`src/rtl/sr_bank_arbiter.sv`:
```
// rtl/sr_bank_arbiter.sv - round-robin arbiter sharing one SR flip-flop bank; optional SR_ARB_READBACK_CHECK_EN
module sr_bank_arbiter #(
    parameter int NREQ  = 4,
    parameter int W     = 8,
    parameter int IDXW  = 3,
    parameter int PULSE = 2
) (
    input  logic                 clk,
    input  logic                 reset_n,
    input  logic [NREQ-1:0]      req,
    input  logic [NREQ-1:0]      op,
    input  logic [NREQ*IDXW-1:0] idx,
    output logic [NREQ-1:0]      gnt,
    output logic [W-1:0]         S,
    output logic [W-1:0]         R,
    output logic                 busy,
    output logic                 done,
    output logic                 bad_idx,
    input  logic [W-1:0]         q_in,
    output logic                 chk_err
);

    localparam int PW = (NREQ > 1) ? $clog2(NREQ) : 1;
    localparam int CW = (PULSE > 1) ? $clog2(PULSE) : 1;

    typedef enum logic [1:0] {
        ST_IDLE   = 2'd0,
        ST_DRIVE  = 2'd1,
        ST_SETTLE = 2'd2
    } state_t;

    state_t            state_q;
    logic [PW-1:0]     last_q;
    logic              op_q;
    logic [IDXW-1:0]   idx_q;
    logic [CW-1:0]     cnt_q;
    logic [NREQ-1:0]   gnt_q;
    logic [W-1:0]      s_q;
    logic [W-1:0]      r_q;
    logic              busy_q;
    logic              done_q;
    logic              bad_q;
    logic              chk_q;

    logic              win_found_d;
    logic [PW-1:0]     win_ptr_d;
    logic [NREQ-1:0]   win_gnt_d;
    logic              win_op_d;
    logic [IDXW-1:0]   win_idx_d;
    logic [W-1:0]      win_bit_d;
    logic              idx_ok;

    // Round-robin pick: first requester after the last winner, wrapping modulo NREQ
    always_comb begin
        win_found_d = 1'b0;
        win_ptr_d   = '0;
        win_gnt_d   = '0;
        win_op_d    = 1'b0;
        win_idx_d   = '0;
        for (int k = 1; k <= NREQ; k++) begin
            for (int i = 0; i < NREQ; i++) begin
                if (!win_found_d && req[i] && (i == ((int'(last_q) + k) % NREQ))) begin
                    win_found_d = 1'b1;
                    win_ptr_d   = PW'(i);
                    win_gnt_d   = NREQ'(1) << i;
                    win_op_d    = op[i];
                    win_idx_d   = idx[i*IDXW +: IDXW];
                end
            end
        end
    end

    // An out-of-range index shifts the single set bit off the top, so S/R stay all-zero
    assign win_bit_d = W'(1) << win_idx_d;
    assign idx_ok    = ({{(32-IDXW){1'b0}}, idx_q} < 32'(W));

`ifdef SR_ARB_READBACK_CHECK_EN
    logic [W-1:0] cap_bit;
    logic         rb_bit;
    assign cap_bit = W'(1) << idx_q;
    assign rb_bit  = |(q_in & cap_bit);
`else
    logic unused_q_in;
    assign unused_q_in = ^q_in;
`endif

    // Arbitration FSM with all outputs registered; S and R are never loaded from the same bit
    always_ff @(posedge clk or negedge reset_n) begin
        if (!reset_n) begin
            state_q <= ST_IDLE;
            last_q  <= PW'(NREQ-1);
            op_q    <= 1'b0;
            idx_q   <= '0;
            cnt_q   <= '0;
            gnt_q   <= '0;
            s_q     <= '0;
            r_q     <= '0;
            busy_q  <= 1'b0;
            done_q  <= 1'b0;
            bad_q   <= 1'b0;
            chk_q   <= 1'b0;
        end else begin
            case (state_q)
                ST_IDLE: begin
                    done_q <= 1'b0;
                    bad_q  <= 1'b0;
                    if (win_found_d) begin
                        state_q <= ST_DRIVE;
                        last_q  <= win_ptr_d;
                        op_q    <= win_op_d;
                        idx_q   <= win_idx_d;
                        cnt_q   <= CW'(PULSE-1);
                        gnt_q   <= win_gnt_d;
                        s_q     <= win_op_d ? win_bit_d : '0;
                        r_q     <= win_op_d ? '0 : win_bit_d;
                        busy_q  <= 1'b1;
                    end else begin
                        gnt_q  <= '0;
                        s_q    <= '0;
                        r_q    <= '0;
                        busy_q <= 1'b0;
                    end
                end
                ST_DRIVE: begin
                    gnt_q <= '0;
                    if (cnt_q == '0) begin
                        state_q <= ST_SETTLE;
                        s_q     <= '0;
                        r_q     <= '0;
                        done_q  <= 1'b1;
                        bad_q   <= !idx_ok;
                    end else begin
                        cnt_q <= cnt_q - CW'(1);
                    end
                end
                ST_SETTLE: begin
`ifdef SR_ARB_READBACK_CHECK_EN
                    if (idx_ok && (rb_bit != op_q)) begin
                        chk_q <= 1'b1;
                    end
`endif
                    state_q <= ST_IDLE;
                    done_q  <= 1'b0;
                    bad_q   <= 1'b0;
                    busy_q  <= 1'b0;
                end
                default: begin
                    state_q <= ST_IDLE;
                    gnt_q   <= '0;
                    s_q     <= '0;
                    r_q     <= '0;
                    busy_q  <= 1'b0;
                    done_q  <= 1'b0;
                    bad_q   <= 1'b0;
                end
            endcase
        end
    end

    assign gnt     = gnt_q;
    assign S       = s_q;
    assign R       = r_q;
    assign busy    = busy_q;
    assign done    = done_q;
    assign bad_idx = bad_q;
    assign chk_err = chk_q;

endmodule

```
`config.mk`:
```
export PLATFORM = ihp-sg13g2
export DESIGN_NAME = sr_bank_arbiter
export DESIGN_NICKNAME = d
export VERILOG_FILES = /design/src/rtl/sr_bank_arbiter.sv
export SDC_FILE = /design/constraint.sdc
export NUM_CORES = 1
export LEC_CHECK = 0
export BUFFER_PORTS_ARGS = -buffer_cell sg13g2_buf_2
export CAP_MARGIN = 5
export CORE_AREA = 35 35 117 120
export CTS_CLUSTER_DIAMETER = 80
export DETAILED_ROUTE_END_ITERATION = 7
export DIE_AREA = 0 0 152 155
export PLACE_DENSITY_LB_ADDON = 0.2
export SYNTH_ARGS = -nofsm -noshare
export SYNTH_HDL_FRONTEND = slang
export SYNTH_SLANG_ARGS = --single-unit
```
`constraint.sdc`:
```
create_clock -name clk -period 1.8 [get_ports clk]
set_input_delay 0.09 -clock clk [delete_from_list [all_inputs] [get_ports clk]]
set_output_delay 0.09 -clock clk [all_outputs]
set_load 0.005 [all_outputs]
```
* After elaboration in Yosys (flattened, before gate mapping)
Index checks and enable logic that the tools add are counted.
Word-level totals: register bits after elaboration 28, bits of input ports 30, output and inout bits 24, word-level logic and storage cells 196
Operators by class: add/subtract/negate cells 5, equality and inequality tests 16, shifts and indexed selects 1, mux-type cells 100, bitwise logic cells 5, reduce and logical (&&, ||, !) cells 60
Operators by type and width (count):
- 32-bit zero test | 4
- 4-bit 2-to-1 mux | 15
- 3-bit 2-to-1 mux | 16
- 8-bit one-hot mux with 3 select lines | 2
- 1-bit 2-to-1 mux | 41
- 8-bit 2-to-1 mux | 5
- 2-bit 2-to-1 mux | 17
- 1-bit logical AND | 31
- 3-bit equality test, first input constant | 8
- 1-bit zero test | 15
- 2-bit by 3-bit equality test with 1-bit output, first input constant | 4
- 4-bit one-hot mux with 2 select lines | 1
- 2-bit AND reduction | 4
- 2-bit OR reduction | 4
- 1-bit by 3-bit << shifter with 8-bit output, first input constant | 1
- 2-bit by 1-bit adder with 2-bit output, second input constant | 2
- 2-bit adder, second input constant | 2
- 1-bit bitwise AND, first input constant | 4
- 2-bit inequality test, second input constant | 2
- 1-bit one-hot mux with 2 select lines | 2
- 2-bit one-hot mux with 2 select lines | 1
- 2-bit by 1-bit equality test with 1-bit output, second input constant | 1
- 2-bit equality test, second input constant | 1
- 2-bit zero test | 1
- other kinds (3) | 3

* Logic depth before layout (Yosys ltp)
word-level depth 70, depth in mapped cells 8, gate-level depth less buffers 6

* Worst setup path after synthesis
Ideal clock, no wire load.
path type register to register, from register last_q[1], to register s_q[4], in the netlist S[4], setup time 0.130 ns, arrival time 1.174 ns, required time 1.670 ns, path slack 0.496 ns, stages on the path, launching flop included 7, cells stage by stage dfrbpq_1 > inv_1 > a221oi_1 > nor3_1 > nor4_2 > nand3b_1 > o21ai_1
Between the ends: word-level cells in the longest chain between the ends 70, elaborated cells between the ends (all ways) 126, those cells by class add/sub (4); eq/ne (12); shift (1); mux (51); bitwise (4); reduce/logical (54)
RTL lines:
- start, declared | RTL line 33 | logic [PW-1:0] last_q;
- start signal, assigned | RTL line 91 | last_q <= PW'(NREQ-1);
- start signal, assigned | RTL line 109 | last_q <= win_ptr_d;
- 2-bit by 1-bit adder with 2-bit output | RTL line 62 | if (!win_found_d && req[i] && (i == ((int'(last_q) + k) % NREQ))) begin
- 2-bit OR reduction (no line)
- 1-bit bitwise AND (no line)
- 32-bit zero test | RTL line 62
- 1-bit logical AND | RTL line 62
- 1-bit 2-to-1 mux | RTL line 62
- 1-bit zero test | RTL line 62
- 1-bit logical AND (2 in a row) | RTL line 62
- [... 52 more ...]
- 1-bit 2-to-1 mux | RTL line 62
- 1-bit zero test | RTL line 62
- 1-bit logical AND (2 in a row) | RTL line 62
- 3-bit 2-to-1 mux | RTL line 62
- 1-bit by 3-bit << shifter with 8-bit output | RTL line 74 | assign win_bit_d = W'(1) << win_idx_d;
- 8-bit 2-to-1 mux | RTL line 114 | s_q <= win_op_d ? win_bit_d : '0;
- 8-bit 2-to-1 mux * | RTL line 107 | if (win_found_d) begin
- 8-bit one-hot mux with 3 select lines * | RTL line 103 | case (state_q)
- end signal, assigned | RTL line 114
- end, declared | RTL line 38 | logic [W-1:0] s_q;
Mark *: on every way between the ends. The rest lies on a longest branch, timed or not. A chain may end at the register's enable or synchronous reset.

* Worst setup path in the final report
Ends and elaborated chain as after synthesis.

==> results.tsv <==
stage	metric	value	unit
status	status	completed	
floorplanning	Starting Density	0.401	
power_and_ir_drop	Switching Share	0.294	
synthesis	Ys Warns	1	
grt	GRT Max-Usage Layer	Metal2	
sta	clk_skew	0.00292	ns
synthesis	Synth Instances	170	
route	DR WL/cell	28.3	um
cts	Hold Buf Count CTS	0	
sta	RSZ-0062 raised after global routing	no	
layout	final non-filler cell area	3090	um^2
route	initial detailed-routing violation count	128	
cts	worst-skew pair later-pin latency	0.19	ns
grt	Metal3 GRT Util	0.0607	
power_and_ir_drop	VDD IR-drop max	4.38	mV
sta	Tcrit/Tclk final	0.868	
worst_setup_path	reg2reg end	S[4]	
power_and_ir_drop	power share of the clock group	0.108	
place	Port-buffer cells	43	
synthesis	FF+latch count, synth	27	
floorplanning	Die Y	155	um
cts	CTS Root Cell	buf_4	
floorplanning	Placeable Area	6480	um^2
cts	Longest Clk Path Bufs	2	
grt	pin count of the biggest net entering global routing	9	
route	DRC viols	0	
power_and_ir_drop	Reg power frac	0.559	
sta	Final Max Tran Viols	0	
cts	CTS tree	done	
worst_setup_path	Critical Path Source Type	register	
power_and_ir_drop	Logic pwr share	0.333	
synthesis	Avg Inst Size Synth	15.3	um^2
route	Post-Route WL	6330	um
cts	CTS resizes	0	
floorplanning	# IOs	54	
synthesis	Yosys cell types	26	
worst_setup_path	Crit Path Category	reg -> reg	
worst_setup_path	reg2reg path depth	6	
sta	Setup TNS	0	ns
grt	number of global-route vias before repair	1384	
route	drt pass-1 iters	4	
place	placed cell areas	3010	um^2
grt	remaining global-route overflow	0	
cts	buffer count from post-CTS setup fixing	0	
cts	H-tree levels	2	
grt	Metal4 usage	0	
synthesis	ys flop type	dfrbpq_1	
cts	Worst-path clk slew	0.05	ns
worst_setup_path	r2r startpoint	last_q[1]	
route	drt via density	5.91	
grt	GRT Metal2 Usage	0.0854	
floorplanning	Die ar.	23600	um^2
power_and_ir_drop	pwr/cell area	671	nW/um^2
synthesis	sequential element share of the synthesized area	0.509	
layout	# nets final	255	
floorplanning	Chip Width	152	um
sta	fmax	640	MHz
sta	min Tclk post-route	1.56	ns
synthesis	Post-Syn Area	2600	um^2
grt	first-pass GRT wire length	9500	um
grt	GRT Util Overall	0.0359	
cts	clock sink count	27	
worst_setup_path	Worst EP required	1.86	ns
worst_hold_path	Hold Crit Class	in -> async	
synthesis	cell type with the largest total area after synthesis	dfrbpq_1	
route	ANT nets after route	0	
synthesis	Synth area leaders	dfrbpq_1 (51%), nand2_1 (7.5%), o21ai_1 (6.6%), nor3_1 (4.9%), nor2_1 (4.2%)	
sta	max-fanout violation count	0	
sta	final setup fails	0	
place	hpwl dp	5430	um
power_and_ir_drop	static leakage	222	nW
worst_setup_path	CP max FO	8	
grt	initial antenna violation count	0	
sta	Fin. Hold Viols	0	
floorplanning	Tapcells	0	
sta	Tightest Pin Transition	0.427	ns
job	Max Cap Viol	0	
worst_setup_path	Register-to-Register Setup Slack	0.24	ns
synthesis	post-synth top area share	0.509	
layout	layout overhead on the synthesized area	18.8	%
layout	Final Non-Filler Cells	224	
synthesis	Post-synth top cells	dfrbpq_1 (27), nand2_1 (27), o21ai_1 (19)	
layout	proportion of layout cells with a drive suffix above 1	0.237	
route	via count	1324	
sta	Fin Hold WS	0.0974	ns
power_and_ir_drop	Int Power	1.46	mW
cts	cts bufs inserted	5	
power_and_ir_drop	Switch Pwr	0.609	mW
worst_setup_path	Critical Path Sink Type	register	
worst_setup_path	crit path DAT	1.62	ns
floorplanning	Rows	21	
place	Post-Place Cells	218	
layout	# diodes	0	
place	GP Congestion	0.513	
sta	Slew headroom	0.830	
sta	Worst Slack Setup Final	0.238	ns
place	pre-CTS setup slack	0.265	ns
## critical path: stages (launching register included)
cell and delay, ns:
dfrbpq_1 0.26, a21o_1 0.14, a221oi_1 0.17, and2_1 0.15, nor4_2 0.25, nand3b_1 0.30
o21ai_1 0.15
## logic make-up after synthesis
kind of cell / after synthesis / synth area share
other cells: 1 / 0.00279
buf+inv: 21 / 0.0551
compound gates: 38 / 0.147
simple gates: 83 / 0.286
flops: 27 / 0.509
## layout by cell type (no fill, tap or decap), drive strengths merged, types with 3 or more instances in the layout
cell,instances
nand2b,3
a21oi,9
buf,59
nand3b,6
nor4,3
inv,15
nor2,15
a221oi,3
nor2b,4
nand2,28
dfrbpq,27
nand3,3
a21o,5
o21ai,19
nor3,14
## final cells by class
class                   count  area (um^2)
clock buffers               5         72.6
clock inverters             1         5.44
fillers                   409         3390
inverters                  14         76.2
multi-input cells         121         1130
flip-flops and latches     27         1320
tie cells                   2         14.5
repair buffers             54          470
## sequential cells by signal, indices dropped and copies added, names as in the netlist
| name | flops |
|---|---|
| cnt_q | 1 |
| last_q | 2 |
| done | 1 |
| state_q | 2 |
| R | 8 |
| busy | 1 |
| S | 8 |
| gnt | 4 |
## power groups by stage
stage	Clock [mW]	Combinational, mW	Sequential [mW]
after floorplan	0	0.437	1.15
after global placement	0	0.684	1.17
final	0.225	0.689	1.16
after global routing	0.249	0.779	1.17
after CTS	0.231	0.706	1.16
after detailed placement	0	0.706	1.17
## per-layer routing
metal	wire, um	share of wire
Metal5	0	0
Metal4	110	0.017
Metal3	2910	0.46
Metal2	3310	0.52
## metrics by stage
stage                     power, mW   util
after global routing           2.20  0.477
after global placement         1.85  0.465
after detailed placement       1.88  0.465
after floorplan                1.59      -
after CTS                      2.10  0.477
final                          2.07  0.477
## how the worst max path moves through the flow
stage,start,to,slack [ns]
after floorplan,last_q[1],S[4],0.50
after global placement,last_q[1],S[7],0.29
after detailed placement,last_q[1],S[4],0.27
after CTS,last_q[1],S[4],0.24
after global routing,last_q[1],S[4],0.09
final,last_q[1],S[4],0.24
(Power assumes the default switching activity.)
